This design was run with a modified .lib file in place of the original IHP SG13G2 PDK's. Gate delays, capacitances and power were changed (see the excerpt below), so these are not the results of the original IHP SG13G2. The PDK's .lef, .gds and wire RC files are unchanged.

File: config.mk
export PLATFORM = ihp-sg13g2
export DESIGN_NAME = control_sequencer
export DESIGN_NICKNAME = d
export VERILOG_FILES = /design/src/rtl/control_sequencer.sv
export SDC_FILE = /design/constraint.sdc
export NUM_CORES = 1
export LEC_CHECK = 0
export BUFFER_PORTS_ARGS = -buffer_cell sg13g2_buf_2
export CAP_MARGIN = 20
export CORE_MARGIN = 18
export CORE_UTILIZATION = 45
export DETAILED_ROUTE_END_ITERATION = 8
export LIB_FILES = /design/modified/sg13g2_stdcell_typ_1p20V_25C.lib
export PLACE_DENSITY = 0.88
export SYNTH_ARGS = -nofsm -noshare
export SYNTH_HDL_FRONTEND = slang
export SYNTH_SLANG_ARGS = --single-unit
File: constraint.sdc
create_clock -name clock -period 2.9 [get_ports clock]
set_input_delay 0.435 -clock clock [delete_from_list [all_inputs] [get_ports clock]]
set_output_delay 0.435 -clock clock [all_outputs]
set_load 0.02 [all_outputs]
File: src/rtl/control_sequencer.sv
// ---------------------------------------------------------------------------
// control_sequencer
//
// Multi-cycle sequencer for the control unit. Holds the instruction
// register, the execute sub-state and the latched ALU flags. It also drives
// the 33-bit control word onto the datapath. Each instruction is one fetch
// cycle followed by one or more execute cycles. The execute-cycle control
// words come from external opcode decoders, which are selected from `ir`.
// The sequencer stalls on memory wait states and suppresses side effects
// while stalled. It parks in HALT on an all-zero instruction or when the
// memory bus times out.
//
// Optional feature macro: CONTROL_SEQUENCER_PERF_EN
//   defined   -> retired_count / stall_count are live 32-bit wrapping counters
//   undefined -> both outputs are constant 0 and no counter flops exist
//
// Parameters:
//   MAX_WAIT      consecutive mem_ready-low cycles tolerated (1..255)
// Ports:
//   clock         single clock, rising edge
//   reset         synchronous, active-high
//   data_bus      shared databus; instruction taken from [31:0] in fetch
//   mem_ready     RAM completes the current access this cycle
//   status_in     ALU flags
//   cw_dec        decoder control word for the current (ir, state, status)
//   ir            instruction register
//   state         execute sub-state
//   status        latched flags
//   cw            control word to the datapath (combinational)
//   halted        sequencer is parked
//   bus_error     sticky memory-timeout flag
//   retired_count retired-instruction counter
//   stall_count   wait-cycle counter
// ---------------------------------------------------------------------------
module control_sequencer #(
   parameter int unsigned MAX_WAIT = 15
) (
   input  logic        clock,
   input  logic        reset,
   input  logic [63:0] data_bus,
   input  logic        mem_ready,
   input  logic [4:0]  status_in,
   input  logic [32:0] cw_dec,
   output logic [31:0] ir,
   output logic [1:0]  state,
   output logic [4:0]  status,
   output logic [32:0] cw,
   output logic        halted,
   output logic        bus_error,
   output logic [31:0] retired_count,
   output logic [31:0] stall_count
);

   typedef enum logic [1:0] {
      PH_FETCH = 2'd0,
      PH_EXEC  = 2'd1,
      PH_HALT  = 2'd2
   } phase_t;

   // Control word bit positions
   localparam int RF_W_BIT      = 9;
   localparam int RAM_EN_BIT    = 8;
   localparam int RAM_W_BIT     = 7;
   localparam int PC_FS_LSB     = 4;
   localparam int STATUS_LD_BIT = 2;

   // alu_fs = 11111, rf_sa = rf_sb = 31, everything else 0
   localparam logic [32:0] NOP_WORD   = 33'h0_7DFF_8000;
   localparam logic [7:0]  MAX_WAIT_C = 8'(MAX_WAIT);

   phase_t      phase_q, phase_d;
   logic [31:0] ir_q, ir_d;
   logic [1:0]  state_q, state_d;
   logic [4:0]  status_q, status_d;
   logic        halted_q, halted_d;
   logic        bus_error_q, bus_error_d;
   logic [7:0]  wait_q, wait_d;

   logic        stall;
   logic        wait_cycle;
   logic        retire;
   logic        timeout;

   // Only the low word of the databus carries instructions.
   logic        unused_bus_hi;
   assign unused_bus_hi = ^data_bus[63:32];

   always_comb begin
      stall      = (phase_q == PH_EXEC) &&
                   (cw_dec[RAM_EN_BIT] || cw_dec[RAM_W_BIT]) && !mem_ready;
      wait_cycle = ((phase_q == PH_FETCH) && !mem_ready) || stall;
      retire     = (phase_q == PH_EXEC) && !stall && (cw_dec[1:0] == 2'b00);
      // Counter already at the limit and memory still not ready: the
      // count would exceed MAX_WAIT on this edge.
      timeout    = wait_cycle && (wait_q >= MAX_WAIT_C);

      phase_d     = phase_q;
      ir_d        = ir_q;
      state_d     = state_q;
      status_d    = status_q;
      bus_error_d = bus_error_q;
      wait_d      = wait_cycle ? (wait_q + 8'd1) : 8'd0;

      case (phase_q)
         PH_FETCH: begin
            if (mem_ready) begin
               ir_d    = data_bus[31:0];
               state_d = 2'd0;
               phase_d = (data_bus[31:0] == 32'h0) ? PH_HALT : PH_EXEC;
            end
         end
         PH_EXEC: begin
            if (!stall) begin
               if (cw_dec[STATUS_LD_BIT]) begin
                  status_d = status_in;
               end
               if (cw_dec[1:0] == 2'b00) begin
                  phase_d = PH_FETCH;
                  state_d = 2'd0;
               end else begin
                  state_d = cw_dec[1:0];
               end
            end
         end
         default: begin
            phase_d = PH_HALT;
         end
      endcase

      if (timeout) begin
         bus_error_d = 1'b1;
         phase_d     = PH_HALT;
         wait_d      = wait_q;
      end

      halted_d = (phase_d == PH_HALT);
   end

   always_ff @(posedge clock) begin
      if (reset) begin
         phase_q     <= PH_FETCH;
         ir_q        <= 32'h0;
         state_q     <= 2'd0;
         status_q    <= 5'd0;
         halted_q    <= 1'b0;
         bus_error_q <= 1'b0;
         wait_q      <= 8'd0;
      end else begin
         phase_q     <= phase_d;
         ir_q        <= ir_d;
         state_q     <= state_d;
         status_q    <= status_d;
         halted_q    <= halted_d;
         bus_error_q <= bus_error_d;
         wait_q      <= wait_d;
      end
   end

   // Control word to the datapath
   always_comb begin
      cw = NOP_WORD;
      if (!reset) begin
         case (phase_q)
            PH_FETCH: begin
               cw[RAM_EN_BIT] = 1'b1;
               if (mem_ready) begin
                  cw[PC_FS_LSB+1:PC_FS_LSB] = 2'b01;
               end
            end
            PH_EXEC: begin
               cw = cw_dec;
               // A stalled access must not write anything or move the PC.
               if (stall) begin
                  cw[RF_W_BIT]                = 1'b0;
                  cw[RAM_W_BIT]               = 1'b0;
                  cw[PC_FS_LSB+1:PC_FS_LSB]   = 2'b00;
                  cw[STATUS_LD_BIT]           = 1'b0;
               end
            end
            default: begin
               cw = NOP_WORD;
            end
         endcase
      end
   end

   assign ir        = ir_q;
   assign state     = state_q;
   assign status    = status_q;
   assign halted    = halted_q;
   assign bus_error = bus_error_q;

`ifdef CONTROL_SEQUENCER_PERF_EN
   logic [31:0] retired_q, retired_d;
   logic [31:0] stalls_q, stalls_d;

   always_comb begin
      retired_d = retire ? (retired_q + 32'd1) : retired_q;
      stalls_d  = wait_cycle ? (stalls_q + 32'd1) : stalls_q;
   end

   always_ff @(posedge clock) begin
      if (reset) begin
         retired_q <= 32'd0;
         stalls_q  <= 32'd0;
      end else begin
         retired_q <= retired_d;
         stalls_q  <= stalls_d;
      end
   end

   assign retired_count = retired_q;
   assign stall_count   = stalls_q;
`else
   logic unused_perf;
   assign unused_perf   = retire;
   assign retired_count = 32'd0;
   assign stall_count   = 32'd0;
`endif

endmodule

File: ihp-sg13g2_excerpts/config.mk
# Some lines of ihp-sg13g2/config.mk
# A value set with ?= is a default, which the design's own settings replace.
export DONT_USE_CELLS += \
sg13g2_lgcp_1 \
sg13g2_sighold \
sg13g2_slgcp_1 \
sg13g2_dfrbp_2
export CORE_MARGIN ?= 17.5
export PLACE_DENSITY ?= 0.65
export MIN_ROUTING_LAYER    ?= Metal2
export MAX_ROUTING_LAYER    ?= Metal5
File: ihp-sg13g2_excerpts/tech.lef
# Some lines of ihp-sg13g2/lef/sg13g2_tech.lef
LAYER Metal2
  TYPE ROUTING ;
  DIRECTION VERTICAL ;
  PITCH 0.48 ;
  WIDTH 0.20 ;
END Metal2
LAYER Metal3
  TYPE ROUTING ;
  DIRECTION HORIZONTAL ;
  PITCH 0.42 ;
  WIDTH 0.20 ;
END Metal3
LAYER Metal4
  TYPE ROUTING ;
  DIRECTION VERTICAL ;
  PITCH 0.48 ;
  WIDTH 0.20 ;
END Metal4
LAYER Metal5
  TYPE ROUTING ;
  DIRECTION HORIZONTAL ;
  PITCH 0.42 ;
  WIDTH 0.20 ;
END Metal5
# Some lines of ihp-sg13g2/lef/sg13g2_stdcell.lef
SITE CoreSite
  CLASS CORE ;
  SIZE 0.48 BY 3.78 ;
END CoreSite
File: ihp-sg13g2_excerpts/setRC.tcl
# Some lines of ihp-sg13g2/setRC.tcl
# kohm/um and pF/um, for estimates until the routed wires are extracted.
set_layer_rc -layer Metal2 -resistance 2.53519E-03 -capacitance 1.69121E-04
set_layer_rc -layer Metal3 -resistance 1.54329E-03 -capacitance 1.82832E-04
set_layer_rc -layer Metal4 -resistance 6.31424E-04 -capacitance 1.66454E-04
set_layer_rc -layer Metal5 -resistance 6.84051E-04 -capacitance 8.57431E-05
set_wire_rc -signal -resistance 2.07259E-03 -capacitance 1.73072E-04
set_wire_rc -clock -resistance 2.48603E-03 -capacitance 1.44812E-04
File: ihp-sg13g2_excerpts/modified/cells.lib
/* modified .lib: these are not the original PDK's values */
/* Excerpt of the modified library that the flow read. Cells: for some kinds of gate, the type with
   the most total area after synthesis. Some cells of the worst setup path after layout are
   included. Delay tables are given for some arcs of that path, cut to the rows and columns near its
   slews and loads. Where several tables fit an arc's edges, the slowest sets its delay; tables that
   set no delay on this path are left out. The other tables are samples, cut to their first index
   points. Other cells, attributes and tables are omitted. */
/* /design/modified/sg13g2_stdcell_typ_1p20V_25C.lib (modified) */
library (sg13g2_stdcell_typ_1p20V_25C) {
  delay_model : table_lookup;
  capacitive_load_unit (1,pf);
  leakage_power_unit : "1pW";
  time_unit : "1ns";
  voltage_unit : "1V";
  input_threshold_pct_fall : 50;
  input_threshold_pct_rise : 50;
  nom_voltage : 1.2;
  output_threshold_pct_fall : 50;
  output_threshold_pct_rise : 50;
  slew_lower_threshold_pct_fall : 20;
  slew_lower_threshold_pct_rise : 20;
  slew_upper_threshold_pct_fall : 80;
  slew_upper_threshold_pct_rise : 80;
  power_lut_template (POWER_7x7ds1) {
    variable_1 : input_transition_time;
    variable_2 : total_output_net_capacitance;
  }
  lu_table_template (TIMING_DELAY_7x7ds1) {
    variable_1 : input_net_transition;
    variable_2 : total_output_net_capacitance;
  }
  power_lut_template (passive_POWER_7x1ds1) {
    variable_1 : input_transition_time;
  }
  cell (sg13g2_a21oi_1) {
    area : 9.072;
    cell_leakage_power : 159.123;
    pin (Y) {
      direction : "output";
      function : "!((A1*A2)+B1)";
      timing () {
        related_pin : "B1";
        timing_sense : negative_unate;
        timing_type : combinational;
        when : "(A1 * !A2)";
        cell_rise (TIMING_DELAY_7x7ds1) {
          index_1 ("0.0186, 0.0966, 0.174");
          index_2 ("0.0234, 0.039");
          values ( \
            "0.186776, 0.281883", \
            "0.223775, 0.319142", \
            "0.259059, 0.355421" \
          );
        }
      }
    }
    pin (A1) {
      direction : "input";
      capacitance : 0.0039181;
    }
    pin (A2) {
      direction : "input";
      capacitance : 0.00396434;
    }
    pin (B1) {
      direction : "input";
      capacitance : 0.00374178;
    }
  }
  cell (sg13g2_and2_1) {
    area : 9.072;
    cell_leakage_power : 178.893;
    pin (X) {
      direction : "output";
      function : "(A*B)";
      timing () {
        related_pin : "A";
        timing_sense : positive_unate;
        timing_type : combinational;
        cell_rise (TIMING_DELAY_7x7ds1) {
          index_1 ("0.0186, 0.0966");
          index_2 ("0.001, 0.0234, 0.039");
          values ( \
            "0.0908276, 0.185062, 0.244935", \
            "0.134927, 0.230496, 0.290265" \
          );
        }
      }
    }
    pin (A) {
      direction : "input";
      capacitance : 0.0032799;
    }
    pin (B) {
      direction : "input";
      capacitance : 0.00327159;
    }
  }
  cell (sg13g2_buf_1) {
    area : 7.2576;
    cell_leakage_power : 240.491;
    pin (X) {
      direction : "output";
      function : "A";
      timing () {
        related_pin : "A";
        timing_sense : positive_unate;
        timing_type : combinational;
        cell_rise (TIMING_DELAY_7x7ds1) {
          index_1 ("0.0966, 0.174, 0.3294");
          index_2 ("0.0234, 0.039");
          values ( \
            "0.196981, 0.254595", \
            "0.225428, 0.282933", \
            "0.267569, 0.324966" \
          );
        }
      }
      internal_power () {
        related_pin : "A";
        rise_power (POWER_7x7ds1) {
          index_1 ("0.0186, 0.0966, 0.174");
          index_2 ("0.001, 0.0234, 0.039");
          values ( \
            "0.00645729, 0.00692059, 0.0069087", \
            "0.00615065, 0.00653039, 0.00661718", \
            "0.00619358, 0.00647215, 0.00648189" \
          );
        }
      }
    }
    pin (A) {
      direction : "input";
      capacitance : 0.00319138;
    }
  }
  cell (sg13g2_buf_2) {
    area : 9.072;
    pin (X) {
      direction : "output";
      function : "A";
      timing () {
        related_pin : "A";
        timing_sense : positive_unate;
        timing_type : combinational;
        cell_rise (TIMING_DELAY_7x7ds1) {
          index_1 ("0.0966, 0.174, 0.3294");
          index_2 ("0.001, 0.0468");
          values ( \
            "0.123431, 0.217434", \
            "0.155408, 0.251366", \
            "0.201685, 0.303226" \
          );
        }
      }
    }
    pin (A) {
      direction : "input";
      capacitance : 0.00369316;
    }
  }
  cell (sg13g2_dfrbpq_1) {
    area : 48.9888;
    cell_leakage_power : 633.04;
    pin (Q) {
      direction : "output";
      function : "IQ";
      timing () {
        related_pin : "CLK";
        timing_sense : non_unate;
        timing_type : rising_edge;
        cell_rise (TIMING_DELAY_7x7ds1) {
          index_1 ("0.0186, 0.0966");
          index_2 ("0.0234, 0.039, 0.0648");
          values ( \
            "0.341196, 0.407903, 0.518583", \
            "0.399941, 0.466826, 0.576955" \
          );
        }
      }
    }
    pin (CLK) {
      direction : "input";
      capacitance : 0.00310204;
      internal_power () {
        rise_power (passive_POWER_7x1ds1) {
          index_1 ("0.0186, 0.0966, 0.174");
          values ( \
            "0.0175644, 0.0169502, 0.0169922" \
          );
        }
      }
    }
    pin (D) {
      direction : "input";
      capacitance : 0.00158997;
    }
    pin (RESET_B) {
      direction : "input";
      capacitance : 0.00569706;
    }
    ff (IQ,IQN) {
      clear : "RESET_B'";
      clocked_on : "CLK";
      next_state : "D";
    }
  }
  cell (sg13g2_inv_1) {
    area : 5.4432;
    cell_leakage_power : 91.3546;
    pin (Y) {
      direction : "output";
      function : "!(A)";
      timing () {
        related_pin : "A";
        timing_sense : negative_unate;
        timing_type : combinational;
        cell_rise (TIMING_DELAY_7x7ds1) {
          index_1 ("0.0186, 0.0966, 0.174");
          index_2 ("0.001, 0.0234, 0.039");
          values ( \
            "0.03496, 0.144325, 0.217833", \
            "0.0677168, 0.216544, 0.292981", \
            "0.0840808, 0.273751, 0.359103" \
          );
        }
      }
    }
    pin (A) {
      direction : "input";
      capacitance : 0.00309685;
    }
  }
  cell (sg13g2_nand2_1) {
    area : 7.2576;
    cell_leakage_power : 138.118;
    pin (Y) {
      direction : "output";
      function : "!(A*B)";
      internal_power () {
        related_pin : "B";
        rise_power (POWER_7x7ds1) {
          index_1 ("0.0186, 0.0966");
          index_2 ("0.001, 0.0234, 0.039");
          values ( \
            "0.00232096, 0.00249651, 0.00246714", \
            "0.00213945, 0.00233454, 0.00234072" \
          );
        }
      }
    }
    pin (A) {
      direction : "input";
      capacitance : 0.00415574;
    }
    pin (B) {
      direction : "input";
      capacitance : 0.00428849;
    }
  }
  cell (sg13g2_nand3b_1) {
    area : 12.7008;
    pin (Y) {
      direction : "output";
      function : "!(!A_N*B*C)";
      timing () {
        related_pin : "C";
        timing_sense : negative_unate;
        timing_type : combinational;
        cell_fall (TIMING_DELAY_7x7ds1) {
          index_1 ("0.174, 0.3294");
          index_2 ("0.001, 0.0234, 0.039");
          values ( \
            "0.171242, 0.425087, 0.584578", \
            "0.210423, 0.50043, 0.668976" \
          );
        }
      }
    }
    pin (A_N) {
      direction : "input";
      capacitance : 0.00320049;
    }
    pin (B) {
      direction : "input";
      capacitance : 0.00428125;
    }
    pin (C) {
      direction : "input";
      capacitance : 0.00430537;
    }
  }
  cell (sg13g2_nor2b_1) {
    area : 9.072;
    pin (Y) {
      direction : "output";
      function : "!(A+!B_N)";
      timing () {
        related_pin : "B_N";
        timing_sense : positive_unate;
        timing_type : combinational;
        cell_rise (TIMING_DELAY_7x7ds1) {
          index_1 ("0.174, 0.3294");
          index_2 ("0.001, 0.0234");
          values ( \
            "0.179054, 0.364804", \
            "0.222301, 0.409172" \
          );
        }
      }
    }
    pin (A) {
      direction : "input";
      capacitance : 0.00342047;
    }
    pin (B_N) {
      direction : "input";
      capacitance : 0.00265114;
    }
  }
  cell (sg13g2_nor4_1) {
    area : 10.8864;
    cell_leakage_power : 175.581;
    pin (Y) {
      direction : "output";
      function : "!(A+B+C+D)";
    }
    pin (A) {
      direction : "input";
      capacitance : 0.0034945;
    }
    pin (B) {
      direction : "input";
      capacitance : 0.00351351;
    }
    pin (C) {
      direction : "input";
      capacitance : 0.00347763;
    }
    pin (D) {
      direction : "input";
      capacitance : 0.00331413;
    }
  }
  cell (sg13g2_o21ai_1) {
    area : 9.072;
    cell_leakage_power : 139.304;
    pin (Y) {
      direction : "output";
      function : "!((A1+A2)*B1)";
      timing () {
        related_pin : "A1";
        timing_sense : negative_unate;
        timing_type : combinational;
        cell_rise (TIMING_DELAY_7x7ds1) {
          index_1 ("0.0186, 0.0966");
          index_2 ("0.001, 0.0234");
          values ( \
            "0.12232, 0.409237", \
            "0.174487, 0.468539" \
          );
        }
      }
    }
    pin (A1) {
      direction : "input";
      capacitance : 0.00458531;
    }
    pin (A2) {
      direction : "input";
      capacitance : 0.00454322;
    }
    pin (B1) {
      direction : "input";
      capacitance : 0.0043651;
    }
  }
  cell (sg13g2_or3_1) {
    area : 12.7008;
    cell_leakage_power : 146.308;
    pin (X) {
      direction : "output";
      function : "(A+B+C)";
      timing () {
        related_pin : "A";
        timing_sense : positive_unate;
        timing_type : combinational;
        cell_rise (TIMING_DELAY_7x7ds1) {
          index_1 ("0.0186, 0.0966");
          index_2 ("0.001, 0.0234, 0.039");
          values ( \
            "0.0729487, 0.149383, 0.198775", \
            "0.119149, 0.196029, 0.245376" \
          );
        }
      }
    }
    pin (A) {
      direction : "input";
      capacitance : 0.0028796;
    }
    pin (B) {
      direction : "input";
      capacitance : 0.00280567;
    }
    pin (C) {
      direction : "input";
      capacitance : 0.00266742;
    }
  }
  cell (sg13g2_tiehi) {
    area : 7.2576;
    cell_leakage_power : 66.1954;
    pin (L_HI) {
      direction : "output";
      function : "1";
    }
  }
  cell (sg13g2_xor2_1) {
    area : 14.5152;
    cell_leakage_power : 419.535;
    pin (X) {
      direction : "output";
      function : "(A^B)";
      timing () {
        related_pin : "A";
        timing_sense : non_unate;
        timing_type : combinational;
        cell_rise (TIMING_DELAY_7x7ds1) {
          index_1 ("0.0186, 0.0966");
          index_2 ("0.001, 0.0234");
          values ( \
            "0.103945, 0.337481", \
            "0.154591, 0.396068" \
          );
        }
      }
    }
    pin (A) {
      direction : "input";
      capacitance : 0.00586018;
    }
    pin (B) {
      direction : "input";
      capacitance : 0.00523832;
    }
  }
}
The following results are with the modified .lib, not the original.
# ---- Word level (Yosys, flattened, before mapping)
# Index checks and enable logic that the tools add are counted.
# Widths: inputs -> output; s select.
dict set report totals {
  regBits 51
  in_bits 105
  output_inout_bits 138
  word_cells 50
}
dict set report op_classes {
  addsub 1
  magnitude_cmp 1
  eq_ne 4
  muxes 22
  bitwise_logic 1
  reduce_logical 14
}
# op count
set ops {}
lappend ops {{$mux 33} 1}
lappend ops {{$logic_not 32->1} 1}
lappend ops {{$mux 24} 1}
lappend ops {{$mux 2} 10}
lappend ops {{$pmux 2 s2} 3}
lappend ops {{$add 8x1->8 const B} 1}
lappend ops {{$ge 8x4->1 const B} 1}
lappend ops {{$mux 8} 1}
lappend ops {{$reduce_and 3->1} 2}
lappend ops {{$logic_and 1x1->1} 4}
lappend ops {{$logic_not 2->1} 2}
lappend ops {{$mux 1} 4}
lappend ops {{$mux 4} 1}
lappend ops {{$ne 2x2->1 const B} 2}
lappend ops {{$eq 2x1->1 const B} 1}
lappend ops {{$eq 2x2->1 const B} 1}
lappend ops {{$logic_or 1x1->1} 2}
lappend ops {{$pmux 1 s2} 1}
lappend ops {{$reduce_and 2->1} 1}
lappend ops {{$reduce_bool 2->1} 1}
lappend ops {{$logic_not 1->1} 1}
lappend ops {{$not 1->1} 1}

# ---- Logic depth before layout (Yosys ltp)
dict set report logic_depth {
  depth_word 7
  mapped_depth 6
  mapped_depth_nobuf 4
}

# ---- Least setup slack after synthesis
# Ideal clock, no wire load.
dict set report synth_timing {
  path_type {input to output}
  startpoint {in reset}
  endpoint {out cw[20]}
  arrival_time_ns 1.386
  t_required_ns 2.465
  slack_ns 1.079
  path_stages 5
  path_buffers 2
  path_cell_list {nor2_1 and2_1 buf_2 buf_2 nand2b_1}
}
dict set report synth_between {
  elab_chain_len 1
}
# item line
set synth_lines {}
lappend synth_lines {{start: declaration} 39} ;# input logic reset,
lappend synth_lines {{$mux 33} 162} ;# if (!reset) begin
lappend synth_lines {{end: declaration} 47} ;# output logic [32:0] cw,
# Every way passes these cells.

# ---- Final worst setup path
dict set report layout_timing {
  startpoint {reg phase_q[0]}
  endpoint {out cw[2]}
}
dict set report layout_between {
  elab_chain_len 6
}
# item line
set layout_lines {}
lappend layout_lines {{start: declaration} 71} ;# phase_t phase_q, phase_d;
lappend layout_lines {{start signal: assignment} 149} ;# phase_q <= phase_d;
lappend layout_lines {{$eq 2x1->1 *} {89, 163}}
lappend layout_lines {{$logic_and 1x1->1} 89} ;# stall = (phase_q == PH_EXEC) &&
lappend layout_lines {{$logic_and 1x1->1} 90} ;# (cw_dec[RAM_EN_BIT] || cw_dec[RAM_W_BIT]) && !mem_ready;
lappend layout_lines {{$mux 1} 173} ;# if (stall) begin
lappend layout_lines {{$mux 4 *} 163} ;# case (phase_q)
lappend layout_lines {{$mux 33 *} 162}
# Mark *: on every way between the ends. The rest lies on a longest branch, timed or not.

# ---- Use of the excerpt's cells after synthesis
# cell count total_area_um2
set synth_cell_usage {}
lappend synth_cell_usage {dfrbpq_1 50 2449.4}
lappend synth_cell_usage {buf_1 72 522.5}
lappend synth_cell_usage {nand2_1 72 522.5}
lappend synth_cell_usage {a21oi_1 43 390.1}
lappend synth_cell_usage {and2_1 21 190.5}
lappend synth_cell_usage {nor4_1 10 108.9}
lappend synth_cell_usage {buf_2 10 90.7}
lappend synth_cell_usage {o21ai_1 6 54.4}
lappend synth_cell_usage {or3_1 4 50.8}
lappend synth_cell_usage {xor2_1 3 43.5}
lappend synth_cell_usage {nor2b_1 4 36.3}
lappend synth_cell_usage {nand3b_1 1 12.7}
lappend synth_cell_usage {inv_1 2 10.9}
lappend synth_cell_usage {tiehi 1 7.3}
lappend synth_cell_usage {{types not in the excerpt (10)} 45 426.4}
lappend synth_cell_usage {total 344 4917.0}

# ---- Worst setup path after layout, arc by arc
# Extracted parasitics: loads include the wires, and delays are computed at the effective capacitance, not at the whole load.
dict set report layout_launch {
  path_type {register to output}
  launch_clock_arrival_ns 0.3380
}
# cell arc edges wire_delay_in_ns in_slew_ns output_load_pF arc_delay_ns t_out_ns
set layout_path_arcs {}
lappend layout_path_arcs {dfrbpq_1 CLK->Q rise->rise 0.0000 0.0641 0.0329 0.4157 0.7536}
lappend layout_path_arcs {buf_1 A->X rise->rise 0.0007 0.2137 0.0380 0.2897 1.0440}
lappend layout_path_arcs {nand3b_1 C->Y rise->fall 0.0005 0.2121 0.0050 0.2283 1.2728}
lappend layout_path_arcs {a21oi_1 B1->Y fall->rise 0.0000 0.1366 0.0274 0.2661 1.5390}
lappend layout_path_arcs {nor2b_1 B_N->Y rise->rise 0.0006 0.2628 0.0056 0.2420 1.7816}
lappend layout_path_arcs {buf_2 A->X rise->rise 0.0001 0.1230 0.0236 0.1809 1.9626}
dict set report layout_capture {
  arrival_time_ns 1.9629
  t_required_ns 2.4650
  slack_ns 0.5021
}

The following results are with the modified .lib, not the original.
==> run summary <==
Maximum clock rate - 417.0 MHz
Antenna Nets Post-Route - 0
Vias in the first global route - 2651
Cell taking the most area after synthesis - dfrbpq_1
CTS sink count - 50
Worst vdd ir - 5.996 mV
Count of different cell masters after synthesis - 24
Max cap viols - 0
Iter 0 DRT Violations - 111
CTS tree - built
Number of synthesized register bits - 50
Sequential cell area fraction in the yosys report - 49.82%
Max-slew headroom - 82.53%
Metal3 routed WL - 5.105 mm
Outcome - complete, no violations
Actual slew at the worst max-slew pin - 438.1 ps
Site row count - 27
DR WL/cell - 23.14 microns
Syn Area/Cell - 14.29 sq um
TAP cells - 0
P&R area growth vs syn - 38.23%
Hold crit path type - in2reg
Cell area power density - 314.9 nW/um^2
Reg2Reg Depth - 6
Synth top area share - 49.82%
Footprint of the multi-input gates - 1829 sq um
R2R Path Start - phase_q[1]
FF-to-FF setup slack - 920 ps
# IOs - 243
Die area - 19750 sq um
Final setup vio count - 0
Unrepaired setup endpoints after global routing - false
H-tree levels - 3
Clk_skew - 12.68 ps
Initial antenna violation count - 0
Hold_ws - 333.1 ps
Final design utilization - 63.94%
Largest net degree at the start of global routing - 9
1st-pass router iterations - 4
# diodes - 0
CTS max path bufs - 2
Area of the mapped netlist - 4917 sq um
Required @ worst endpoint - 2470 ps
Fin. Hold Viols - 0
Wire length on Metal4 - 284 microns
WP data arrival - 1960 ps
Filler cells - 616
Main area contributors after synthesis - dfrbpq_1, buf_1, nand2_1
Synth Flop Type - dfrbpq_1
Hold EP - ir[6]
Syn Inst Count - 344
Commonest cells in the netlist - buf_1, nand2_1, dfrbpq_1
Share of layout cells above drive strength 1 - 28.04%
Crit. Startpoint - phase_q[0]
Critical Path Start Type - flop
Die Width - 140.5 microns
CTS resizes - 0
CTS root buf - buf_4
Finished Cell Area - 6797 sq um
WL Metal2 - 7.566 mm
Total grt overflow - 0
Clock buffer count from CTS - 9
Max-fanout violation count - 0
Leakage - 346.6 nW
Worst skew pair latency - 350 ps
Reg-to-reg endpoint - wait_q[4]
Buffers on Ports - 146
Vias - 2593
Nets - 661
DP Area - 6623 sq um
Slew Viols, Final - 0
GPL Wtd Cong - 0.5711
Hold path start - reset
First-pass GRT wire length - 18.60 mm
Post-DP HPWL - 11.37 mm
Overall global routing resource usage - 8.618%
Initial cell density of the core - 46.25%
Post-CTS Setup Bufs - 0
Core area - 10630 sq um
DRC viols - 0
Hold-critical path depth - 2
Fin crit period - 2398 ps
Tcrit/Tclk final - 82.69%
Via density - 4.630
Clock transition at path regs - 70 ps
DR top layer - Metal4
Reg area - 2449 sq um
Die Height - 140.5 microns
Synth warnings - 1
Biggest fanout along the worst timing path - 7
Total negative slack - 0 ps
Crit end category - primary output
Post-CTS Hold Buffers - 0
Crit path kind - reg2out
Routed WL - 12.96 mm
Tot Pwr - 2.140 mW
stage by stage:
step                setup slack [ps]  cells
global placement               789.6    545
global route                   284.2    560
detailed placement             748.3    545
finish                         502.1    560
floorplan                       1079    456
CTS                            467.3    560
placed cells by master, fill, tap and decap left out:
| cell | instances |
|---|---|
| nor4_2 | 1 |
| o21ai_1 | 6 |
| and3_1 | 1 |
| tiehi | 50 |
| and2_1 | 21 |
| dfrbpq_1 | 50 |
| nand4_1 | 4 |
| tielo | 64 |
| nand2b_1 | 22 |
| buf_4 | 9 |
| inv_1 | 2 |
| buf_2 | 146 |
| a21oi_1 | 43 |
| nor2_1 | 9 |
| nand3b_1 | 1 |
| or3_1 | 4 |
| buf_1 | 31 |
| nand2_1 | 72 |
| xor2_1 | 3 |
| nor3_2 | 1 |
| nor2b_1 | 4 |
| a221oi_1 | 1 |
| nand3_1 | 2 |
| nor4_1 | 10 |
| or2_1 | 3 |
per-layer routing:
layer	up-vias	track usage, %
Metal3	39	12.64
Metal2	1144	23.13
Metal4	0	0
Metal1	1410	-
Metal5	-	0
layout make-up:
| type | instances | share of cell area [%] |
|---|---|---|
| Tie cell | 114 | 12.17 |
| Multi-Input combinational cell | 208 | 26.91 |
| Clock buffer | 15 | 2.563 |
| Inverter | 2 | 0.1602 |
| Sequential cell | 50 | 36.04 |
| Timing Repair Buffer | 171 | 22.16 |
worst max path at each step:
stage,end,slack [ps],depth (start not counted)
floorplan,cw[20],1080,5
global placement,cw[16],790,6
detailed placement,cw[17],750,6
CTS,cw[2],470,5
global route,cw[2],280,5
finish,cw[2],500,5
state kept, by name, summed over array words and instances, names as in the netlist:
name / cells
wait_q: 8
state: 2
bus_error: 1
phase_q: 2
status: 5
ir: 32
critical path: stages (launching register included):
cell and delay (ps):
dfrbpq_1 420, buf_1 290, nand3b_1 230, a21oi_1 270, nor2b_1 240, buf_2 180
where the power goes:
part           internal, mW  total (mW)  switching [mW]
clock network         0.155       0.324           0.169
registers              1.54        1.55          0.0146
logic                 0.101       0.265           0.165
kinds of logic after synthesis:
group / synth area share, %
xor+xnor: 0.8856
other cells: 0.2952
flops: 49.82
simple gates: 26.97
compound gates: 9.336
buf+inv: 12.69
No activity file was read; power rests on OpenSTA's default activity.
